File: src/rtl/universal_shift_register_if.sv
// Command channel of the universal shift register: one command per valid/ready handshake.
interface universal_shift_register_if #(
  parameter int unsigned WIDTH = 8,
  parameter int unsigned CNT_W = 4
);
  logic             cmd_valid;
  logic             cmd_ready;
  logic [2:0]       cmd_op;
  logic [CNT_W-1:0] cmd_cnt;
  logic [WIDTH-1:0] load_data;

  modport master (
    output cmd_valid,
    output cmd_op,
    output cmd_cnt,
    output load_data,
    input  cmd_ready
  );

  modport slave (
    input  cmd_valid,
    input  cmd_op,
    input  cmd_cnt,
    input  load_data,
    output cmd_ready
  );
endinterface

File: src/rtl/universal_shift_register.sv
// Command-driven shift register: parallel load, logical/rotate/arithmetic shifts repeated
// cmd_cnt times at one bit per enabled cycle, with the exiting bit streamed on sout.
module universal_shift_register #(
  parameter int unsigned WIDTH = 8,
  parameter int unsigned CNT_W = 4
) (
  input  logic                        clk,
  input  logic                        rst,
  input  logic                        en,
  input  logic                        sin,
  universal_shift_register_if.slave   cmd,
  output logic [WIDTH-1:0]            q,
  output logic                        sout,
  output logic                        sout_valid,
  output logic                        busy,
  output logic                        done
);

  typedef enum logic [0:0] {StIdle, StShift} state_e;

  typedef enum logic [2:0] {
    OpNop  = 3'd0,
    OpLoad = 3'd1,
    OpShl  = 3'd2,
    OpShr  = 3'd3,
    OpRol  = 3'd4,
    OpRor  = 3'd5,
    OpAsr  = 3'd6,
    OpRsvd = 3'd7
  } op_e;

  state_e           state_q, state_d;
  op_e              op_q, op_d;
  logic [CNT_W-1:0] rem_q, rem_d;
  logic [WIDTH-1:0] q_q, q_d;
  logic             sout_q, sout_d;
  logic             sout_valid_q, sout_valid_d;
  logic             done_q, done_d;
  op_e              cmd_op;
  logic             accept;

  assign cmd_op        = op_e'(cmd.cmd_op);
  assign cmd.cmd_ready = (state_q == StIdle);
  assign accept        = cmd.cmd_valid && (state_q == StIdle);

  always_comb begin
    state_d      = state_q;
    op_d         = op_q;
    rem_d        = rem_q;
    q_d          = q_q;
    sout_d       = sout_q;
    sout_valid_d = 1'b0;
    done_d       = 1'b0;

    unique case (state_q)
      StIdle: begin
        if (accept) begin
          case (cmd_op)
            OpLoad: begin
              q_d    = cmd.load_data;
              done_d = 1'b1;
            end
            OpShl, OpShr, OpRol, OpRor, OpAsr: begin
              // A zero count completes immediately, like a NOP.
              if (cmd.cmd_cnt == '0) begin
                done_d = 1'b1;
              end else begin
                op_d    = cmd_op;
                rem_d   = cmd.cmd_cnt;
                state_d = StShift;
              end
            end
            default: done_d = 1'b1;
          endcase
        end
      end

      StShift: begin
        if (en) begin
          sout_valid_d = 1'b1;
          rem_d        = rem_q - CNT_W'(1);
          case (op_q)
            OpShl: begin
              q_d    = {q_q[WIDTH-2:0], sin};
              sout_d = q_q[WIDTH-1];
            end
            OpShr: begin
              q_d    = {sin, q_q[WIDTH-1:1]};
              sout_d = q_q[0];
            end
            OpRol: begin
              q_d    = {q_q[WIDTH-2:0], q_q[WIDTH-1]};
              sout_d = q_q[WIDTH-1];
            end
            OpRor: begin
              q_d    = {q_q[0], q_q[WIDTH-1:1]};
              sout_d = q_q[0];
            end
            OpAsr: begin
              q_d    = {q_q[WIDTH-1], q_q[WIDTH-1:1]};
              sout_d = q_q[0];
            end
            default: begin
              q_d    = q_q;
              sout_d = sout_q;
            end
          endcase
          if (rem_q == CNT_W'(1)) begin
            state_d = StIdle;
            done_d  = 1'b1;
          end
        end
      end

      default: state_d = StIdle;
    endcase
  end

  always_ff @(posedge clk) begin
    if (rst) begin
      state_q      <= StIdle;
      op_q         <= OpNop;
      rem_q        <= '0;
      q_q          <= '0;
      sout_q       <= 1'b0;
      sout_valid_q <= 1'b0;
      done_q       <= 1'b0;
    end else begin
      state_q      <= state_d;
      op_q         <= op_d;
      rem_q        <= rem_d;
      q_q          <= q_d;
      sout_q       <= sout_d;
      sout_valid_q <= sout_valid_d;
      done_q       <= done_d;
    end
  end

  assign q          = q_q;
  assign sout       = sout_q;
  assign sout_valid = sout_valid_q;
  assign busy       = (state_q == StShift);
  assign done       = done_q;

endmodule

File: src/flat_wrapper.sv
// flat-port wrapper written by rule: the top's interface ports become plain ports
module universal_shift_register_flat 
#(
  parameter int unsigned WIDTH = 8,
  parameter int unsigned CNT_W = 4
)
  (clk, rst, en, sin, q, sout, sout_valid, busy, done, cmd_cmd_valid, cmd_cmd_op, cmd_cmd_cnt, cmd_load_data, cmd_cmd_ready);
  universal_shift_register_if #(.WIDTH(WIDTH), .CNT_W(CNT_W)) cmd_i ();
  input  logic clk;
  input  logic rst;
  input  logic en;
  input  logic sin;
  output logic [WIDTH-1:0] q;
  output logic sout;
  output logic sout_valid;
  output logic busy;
  output logic done;
  input wire logic [$bits(cmd_i.cmd_valid)-1:0] cmd_cmd_valid;
  input wire logic [$bits(cmd_i.cmd_op)-1:0] cmd_cmd_op;
  input wire logic [$bits(cmd_i.cmd_cnt)-1:0] cmd_cmd_cnt;
  input wire logic [$bits(cmd_i.load_data)-1:0] cmd_load_data;
  output wire logic [$bits(cmd_i.cmd_ready)-1:0] cmd_cmd_ready;
  assign cmd_i.cmd_valid = cmd_cmd_valid;
  assign cmd_i.cmd_op = cmd_cmd_op;
  assign cmd_i.cmd_cnt = cmd_cmd_cnt;
  assign cmd_i.load_data = cmd_load_data;
  assign cmd_cmd_ready = cmd_i.cmd_ready;
  universal_shift_register #(.WIDTH(WIDTH), .CNT_W(CNT_W)) u_core (.clk(clk), .rst(rst), .en(en), .sin(sin), .cmd(cmd_i), .q(q), .sout(sout), .sout_valid(sout_valid), .busy(busy), .done(done));
endmodule
File: config.mk
export PLATFORM = ihp-sg13g2
export DESIGN_NAME = universal_shift_register_flat
export DESIGN_NICKNAME = d
export VERILOG_FILES = /design/src/rtl/universal_shift_register_if.sv /design/src/rtl/universal_shift_register.sv /design/src/flat_wrapper.sv
export SDC_FILE = /design/constraint.sdc
export NUM_CORES = 1
export LEC_CHECK = 0
export ABC_AREA = 1
export BUFFER_PORTS_ARGS = -buffer_cell sg13g2_buf_2
export CAP_MARGIN = 30
export CORE_MARGIN = 25
export CORE_UTILIZATION = 54
export DETAILED_ROUTE_END_ITERATION = 8
export PLACE_DENSITY = 0.89
export SYNTH_ARGS = -nofsm -noshare
export SYNTH_HDL_FRONTEND = slang
export SYNTH_SLANG_ARGS = --single-unit
File: constraint.sdc
create_clock -name clk -period 1.3 [get_ports clk]
set_clock_uncertainty 0.2 [all_clocks]
set_input_delay 0.13 -clock clk [delete_from_list [all_inputs] [get_ports clk]]
set_output_delay 0.13 -clock clk [all_outputs]
set_load 0.01 [all_outputs]
==> metrics.cfg, run 1 <==
[outcome]
violations = negative hold slack
status = finished with violations

[detailed_routing]
wl_metal3_um = 2030
dr.first_iter.drc_count = 230
wl_um = 5600
via_count = 1459
routed_via_density = 5.55
wl_per_cell_um = 21.3
dr.pass1.iters = 4
drcViolationCount = 0
drtAntennaViolNets = 0
wl_metal4_um = 573
wl_metal2_um = 2990

[sta]
rsz0062_at_grt = true
slew_viol_final = 0
drv_fanout = 0
fin_crit_sh_pct = 96.8
hold_slack_ns = -0.00593
timing.final.crit_period_ns = 1.26
max_freq_mhz = 795
slew_headroom_pct = 93.3
setup_viol = 0
worst_pin_slew_ns = 0.169
hold_viol = 1

[layout]
fill_cells = 164
stdcell_count = 263
multi_input_area_um2 = 1120
fin_nets = 284
drive_gt1_share_pct = 20.5
diodes = 0
syn_to_final_growth_pct = 37.7
regArea_um2 = 938

[logic_synthesis]
synth_cell_types = 18
synth_warnings = 1
syn_avg_cell_area_um2 = 12.8
yosysTopAreaCellShare_pct = 41.7
synth_top_cell_by_area = dfrbpq_1
seq_area_frac_synth_pct = 41.7
mappedNetlistArea_um2 = 2230
synthCells = 175
synth_seq_cells = 19
synth.top_cells.by_area = dfrbpq_1 42%, nand2_1 12%, a21oi_1 8.9%

[power_and_ir_drop]
power_density_nw_per_um2 = 454
finalPower_w = 0.00139
ir_drop_mv = 3.07
leakagePower_nw = 70.3

[clock_network]
insertion_delay_ns = 0.20
ctsHtreeMaxLevel = 2
cts_tree = built
cts_made_buffers = 5
numClockSinks = 19
clk_pin_slew_ns = 0.07
cts_root_buf = buf_2
clock_path_buffers = 2

[grt]
antenna_found_initial = 0
grt_pass1_vias = 1314
grt_use_metal2_pct = 16.2
use_metal3_pct = 7.85
busiest_layer = Metal2
grt_util_metal4_pct = 0.334
track_usage_pct = 5.82
grt_max_degree = 9
grt_pass1_wl_um = 8160
grt_remaining_overflow = 0

[min_path]
hold_start = cmd_load_data[0]
worstHoldPathType = in2reg

[worst_setup_path]
arrival_ns = 1.15
cp.required_ns = 1.19
cp-start-kind = register
cp-startpoint = u_core.op_q[1]
endpoint_kind = register
crit_type = reg2reg
r2r-start = u_core.op_q[1]
crit_fanout = 8

[run]
maxCapViolations = 0

[die]
io_pins = 33
initial_core_util_pct = 57.8
rows = 16
fp.dieArea_um2 = 13100
core-area_um2 = 3860
die_w_um = 114
die_height_um = 114
taps = 0

[placed_design]
numPlacedInstances = 231
routabilityCongestion = 0.461
io_buffers = 32
dp_hpwl_um = 3780

==> sequential cells by signal, indices dropped and copies added, names as in the netlist <==
name / flops
u_core.busy: 1
u_core.done: 1
u_core.q: 8
u_core.sout_valid: 1
u_core.sout: 1
u_core.rem_q: 4
u_core.op_q: 3
==> through the flow <==
| stage | utilization [%] | setup WS (ns) | hold slack (ns) | setup TNS [ns] | cell area, um2 |
|---|---|---|---|---|---|
| after floorplan | - | 0.151 | 0.0610 | 0 | 2360 |
| after global placement | 69.3 | 0.0856 | 0.0943 | 0 | 2680 |
| after detailed placement | 69.3 | 0.0473 | 0.0936 | 0 | 2680 |
| after CTS | 75.3 | 0.00667 | 0.00146 | 0 | 2910 |
| after global routing | 79.6 | -0.0379 | 0.0248 | -0.219 | 3070 |
| final | 79.6 | 0.0414 | -0.00593 | 0 | 3070 |
==> where the power goes <==
group | switching [W] | internal, W
registers | 0.0000322 | 0.000849
clock network | 0.000135 | 0.0000790
logic | 0.000158 | 0.000141
total | 0.000325 | 0.00107
==> cells in the mapped netlist <==
master,instances
nand4_1,2
o21ai_1,14
xnor2_1,4
buf_1,3
nand2b_1,7
nand2_1,36
a21oi_1,22
inv_1,19
tiehi,1
inv_2,1
nor3_1,5
dfrbpq_1,19
buf_8,2
buf_2,2
nor2b_1,6
nor2_1,16
nand3_1,14
nand2_2,2
==> metal layers <==
layer | up-vias | share of wire, %
Metal3 | 83 | 36
Metal4 | 0 | 10
Metal1 | 736 | -
Metal2 | 640 | 53
Metal5 | - | 0
==> worst max-delay path: stages, from the launching register on <==
cell and delay [ns]:
dfrbpq_2 0.23, xnor2_1 0.13, nand2_2 0.07, o21ai_1 0.16, inv_2 0.09, buf_8 0.10
o21ai_1 0.13, a21oi_2 0.05
==> cells in the final DEF, fill, tap and decap left out, drive strengths merged, types with 4 or more instances in the layout <==
cell,synthesis,final
nor3,5,5
dfrbpq,19,19
dlygate4sd3,0,11
a21oi,22,22
xnor2,4,4
nand2b,7,7
o21ai,14,14
nor2b,6,6
buf,7,64
nand3,14,14
inv,20,21
nand2,38,38
nor2,16,16
tiehi,1,19
==> path summary, 6_finish.rpt <==
| kind | endpoint | slack (ns) | cells past startpoint |
|---|---|---|---|
| worst min-delay path | u_core.q[0] | -0.006 | 5 |
| worst min register to register | u_core.rem_q[3] | 0.13 | 2 |
| worst max register to register | u_core.q[4] | 0.04 | 7 |
| worst max-delay path | u_core.q[4] | 0.04 | 7 |
==> layout make-up <==
type	instances	share of cell area, %
inverters	20	3.72
multi-input cells	128	36.6
tie cells	19	4.49
clock buffers	5	1.48
clock inverters	1	0.177
repair buffers	71	23.0
flip-flops and latches	19	30.5
==> cells by family after synthesis <==
family,after synthesis,synth area share (%)
AOI/OAI and AO/OA,36,14.6
xor gates and xnor gates,4,2.60
buffers and inverters,27,8.86
DFF,19,41.7
other,1,0.325
and+or+nand+nor,88,31.9
==> timing repair <==
item / CTS / global route
hold buffers: 11 / 1
resized for setup: 0 / 16
endpoints found under the setup margin: 0 / 16
setup buffers: 0 / 17
hold endpoints to repair: 13 / 1
Note: power is estimated with default switching activity, not from simulation.
==> run 2, diff against run 1 <==
--- a/config.mk
+++ b/config.mk
@@ -6,12 +6,13 @@
 export NUM_CORES = 1
 export LEC_CHECK = 0
 export ABC_AREA = 1
-export BUFFER_PORTS_ARGS = -buffer_cell sg13g2_buf_2
 export CAP_MARGIN = 30
-export CORE_MARGIN = 25
-export CORE_UTILIZATION = 54
+export CORE_AREA = 25 25 88 91
+export CTS_BUF_LIST = sg13g2_buf_16
 export DETAILED_ROUTE_END_ITERATION = 8
-export PLACE_DENSITY = 0.89
+export DIE_AREA = 0 0 113 116
+export DONT_BUFFER_PORTS = 1
+export PLACE_DENSITY = 0.83
 export SYNTH_ARGS = -nofsm -noshare
 export SYNTH_HDL_FRONTEND = slang
 export SYNTH_SLANG_ARGS = --single-unit
==> metrics.cfg, run 2 (synthesis results as in run 1) <==
[die]
die_w_um = 113
core-area_um2 = 4010
taps = 0
rows = 17
fp.dieArea_um2 = 13100
die_height_um = 116
io_pins = 33
initial_core_util_pct = 55.7

[detailed_routing]
routed.top_layer = Metal4
via_count = 1380
dr.pass1.iters = 4
wl_per_cell_um = 25.9
drtAntennaViolNets = 0
drcViolationCount = 0
dr.first_iter.drc_count = 149
wl_um = 5890
wl_metal2_um = 3050
wl_metal3_um = 2030
wl_metal4_um = 805
routed_via_density = 6.08

[layout]
largest_reg_flops = 8
fill_cells = 165
fin_nets = 248
final_util_pct = 73.5
drive_gt1_share_pct = 12.3
layout_commonest_cell = nand2_1
diodes = 0
final_cell_mix = 34 x nand2_1, 19 x a21oi_1, 19 x tiehi, 17 x inv_1
stdcell_count = 227
syn_to_final_growth_pct = 32.0

[grt]
track_usage_pct = 5.85
antenna_found_initial = 0
grt_max_degree = 12
grt_remaining_overflow = 0
grt_pass1_wl_um = 8410
grt_pass1_vias = 1233

[sta]
slew_viol_final = 0
hold_viol = 0
hold_slack_ns = 0.0126
timing.final.crit_period_ns = 1.31
worst_pin_slew_ns = 0.189
worst_slack_ns = -0.0148
drv_fanout = 0
max_freq_mhz = 761
fin_crit_sh_pct = 101
slew_headroom_pct = 92.5
setup_tns_ns = -0.0148
rsz0062_at_grt = true
setup_viol = 1

[clock_network]
ctsHtreeMaxLevel = 2
cts_made_buffers = 5
cts_root_buf = buf_16
clock_path_buffers = 2
numClockSinks = 19
cts_tree = built
insertion_delay_ns = 0.13
clk_pin_slew_ns = 0.02

[outcome]
status = finished with violations
violations = negative setup slack

[placed_design]
dp_hpwl_um = 3660
io_buffers = 0
routabilityCongestion = 0.506
numPlacedInstances = 197

[power_and_ir_drop]
finalPower_w = 0.00190
leakagePower_nw = 90.8
ir_drop_mv = 20.0
power_density_nw_per_um2 = 644

[worst_setup_path]
cp-start-kind = register
cp.required_ns = 1.11
endpoint_kind = register
crit_type = reg2reg
crit_fanout = 5
arrival_ns = 1.13

[min_path]
worstHoldPathType = in2reg

[run]
maxCapViolations = 0

## run 2: worst paths after layout
kind | from | slack, ns | to | depth (start not counted)
max | u_core.op_q[2] | -0.01 | u_core.q[2] | 7
min | en | 0.01 | u_core.done | 4
max reg2reg | u_core.op_q[2] | -0.01 | u_core.q[2] | 7
min reg2reg | u_core.rem_q[3] | 0.10 | u_core.rem_q[3] | 2
## run 2: power breakdown
| group | switching [W] | internal (W) |
|---|---|---|
| registers | 0.0000425 | 0.000858 |
| clock network | 0.000192 | 0.000561 |
| logic | 0.000140 | 0.000106 |
| total | 0.000374 | 0.00152 |
## run 2: through the flow
step | instance area [um2] | setup slack (ns)
4_1_cts | 2810 | 0.0106
6_report | 2950 | -0.0148
5_1_grt | 2950 | -0.0700
3_3_place_gp | 2360 | 0.0664
2_1_floorplan | 2360 | 0.151
3_5_place_dp | 2360 | -0.0144
## run 2: layer usage
metal   up-vias  track usage [%]
Metal5        -                0
Metal4        0            0.844
Metal3      103             7.39
Metal2      611             16.1
Metal1      666                -
## run 2: final cells by class
class,instances,area (um2),share of cell area (%)
Clock buffer,5,227,7.70
Sequential cell,19,938,31.8
Multi-Input combinational cell,128,1120,38.1
Inverter,20,120,4.06
Clock inverter,1,5.44,0.185
Tie cell,19,138,4.68
Timing Repair Buffer,35,396,13.4
## run 2: worst max-delay path, cell delays in order (launching register included)
cell and delay [ns]:
dfrbpq_2 0.21, xnor2_1 0.18, nand2_2 0.10, o21ai_1 0.15, inv_2 0.08, buf_1 0.11, o21ai_1 0.11, a21oi_1 0.05
## run 2: what timing repair did
action                     CTS  global route
hold endpoints to repair    19             0
setup endpoints to repair    3             9
setup buffers                2            10
gates resized for setup      2            18
hold buffers                12             0
pin swaps                    0             5
==> run 3, diff against run 2 <==
==> constraint.sdc (replaced) <==
create_clock -name clk -period 1.5 [get_ports clk]
set_clock_uncertainty 0.2 [all_clocks]
set_input_delay 0.15 -clock clk [delete_from_list [all_inputs] [get_ports clk]]
set_output_delay 0.15 -clock clk [all_outputs]
set_load 0.01 [all_outputs]
==> metrics.cfg, run 3 (synthesis results as in run 1) <==
[sta]
drv_fanout = 0
slew_viol_final = 0
hold_slack_ns = 0.0124
slew_headroom_pct = 88.0
hold_viol = 0
setup_viol = 0
timing.final.crit_period_ns = 1.40
worst_pin_slew_ns = 0.300
max_freq_mhz = 716
fin_crit_sh_pct = 93.1

[die]
die_w_um = 113
rows = 17
die_height_um = 116
core-area_um2 = 4010
taps = 0
initial_core_util_pct = 55.7
io_pins = 33
fp.dieArea_um2 = 13100

[placed_design]
placed_cell_area_um2 = 2330
routabilityCongestion = 0.508
dp_hpwl_um = 3640
numPlacedInstances = 193
io_buffers = 0

[layout]
drive_gt1_share_pct = 4.85
final_cell_mix = 35 x nand2_1, 22 x a21oi_1, 20 x inv_1, 19 x dfrbpq_1, 19 x tiehi
syn_to_final_growth_pct = 19.6
layout_commonest_cell = nand2_1
fin_nets = 227
final_area_um2 = 2670
diodes = 0
largest_reg_flops = 8
stdcell_count = 206

[worst_setup_path]
cpMostUsedCell = buf_1
crit_family = buffers and inverters
critPathBufInv = 4
max_stage_delay_ns = 0.42
crit_fanout = 8
arrival_ns = 1.19
endpoint_kind = register
crit_chain = dlygate4sd3_1 -> buf_1 -> inv_1 -> buf_1 -> o21ai_1 -> a21oi_1
cp-start-kind = primary input
cp.required_ns = 1.30
r2r-start = u_core.op_q[2]
cp-startpoint = rst
crit_type = in2reg
cp_slowest_cell = dlygate4sd3_1

[grt]
grt_pass1_vias = 1098
grt_remaining_overflow = 0
grt_pass1_wl_um = 7620
antenna_found_initial = 0
grt_max_degree = 12
track_usage_pct = 5.32

[min_path]
worstHoldPathType = in2reg
hold_start = cmd_load_data[2]

[outcome]
status = complete, no violations

[power_and_ir_drop]
switchingPower_w = 0.000305
power_density_nw_per_um2 = 600
ir_drop_mv = 9.23
finalPower_w = 0.00160
p_int_w = 0.00130
switching_share_pct = 19.0
leakagePower_nw = 97.7
comb_power_share_pct = 10.8
seqPwrFrac_pct = 48.3
clkPwrFrac_pct = 40.8

[run]
maxCapViolations = 0

[detailed_routing]
drtAntennaViolNets = 0
dr.first_iter.drc_count = 137
wl_um = 4790
routed_via_density = 5.85
wl_per_cell_um = 23.2
dr.pass1.iters = 4
drcViolationCount = 0
via_count = 1206

[clock_network]
insertion_delay_ns = 0.13
cts_root_buf = buf_16
ctsHtreeMaxLevel = 2
numClockSinks = 19
clock_path_buffers = 2
cts_made_buffers = 5
clk_pin_slew_ns = 0.02
cts_tree = built

## run 3: cell count changes in the layout (fill, tap and decap cells not counted), moves of 4 or more
cell           before  now
buf_1              16    7
buf_4               4    0
dfrbpq_1           15   19
dfrbpq_2            4    0
dlygate4sd3_1      11    6
## run 3: cell type report
cell class                 count  area [um2]
clock inverter                 1        5.44
multi-input combinational    128        1100
inverter                      20         111
tie                           19         138
clock buffer                   5         227
fill                         212        1340
sequential                    19         931
timing repair buffer          14         158
## run 3: path summary, 6_finish.rpt
check,to,slack (ns),depth (start not counted)
max,u_core.q[5],0.10,6
min,u_core.q[2],0.01,3
max reg2reg,u_core.q[5],0.13,7
min reg2reg,u_core.rem_q[3],0.11,2
## run 3: power by group through the flow
| stage | combinational [W] | clock [W] | sequential (W) |
|---|---|---|---|
| 5_1_grt | 0.000195 | 0.000687 | 0.000781 |
| 2_1_floorplan | 0.000140 | 0 | 0.000768 |
| 3_5_place_dp | 0.000154 | 0 | 0.000781 |
| 6_report | 0.000173 | 0.000654 | 0.000775 |
| 3_3_place_gp | 0.000149 | 0 | 0.000779 |
| 4_1_cts | 0.000169 | 0.000660 | 0.000776 |
## run 3: repair_timing
item / in CTS / in global routing
hold buffers: 6 / 0
resized for setup: 0 / 2
setup buffers: 0 / 0
endpoints found under the setup margin: 0 / 4
endpoints found under the hold margin: 13 / 0
## run 3: layer usage
layer   vias to the layer above  wire, um  GRT usage [%]
Metal2                      528      2710           15.2
Metal3                       51      1740           6.94
Metal4                        3       306              0
Metal1                      624         -              -
Metal5                        -        30              0
## run 3: through the flow
step                setup slack (ns)  util [%]  setup TNS, ns
CTS                           0.0335      66.2              0
detailed placement             0.131      58.0              0
floorplan                      0.351         -              0
global route               -0.000843      66.6      -0.000843
global placement               0.207      58.0              0
finish                         0.103      66.6              0
## run 3: tightest hold or removal path, cell delays in order
cell,delay (ns)
nand2b_1,0.07
nand2_1,0.04
a21oi_1,0.05
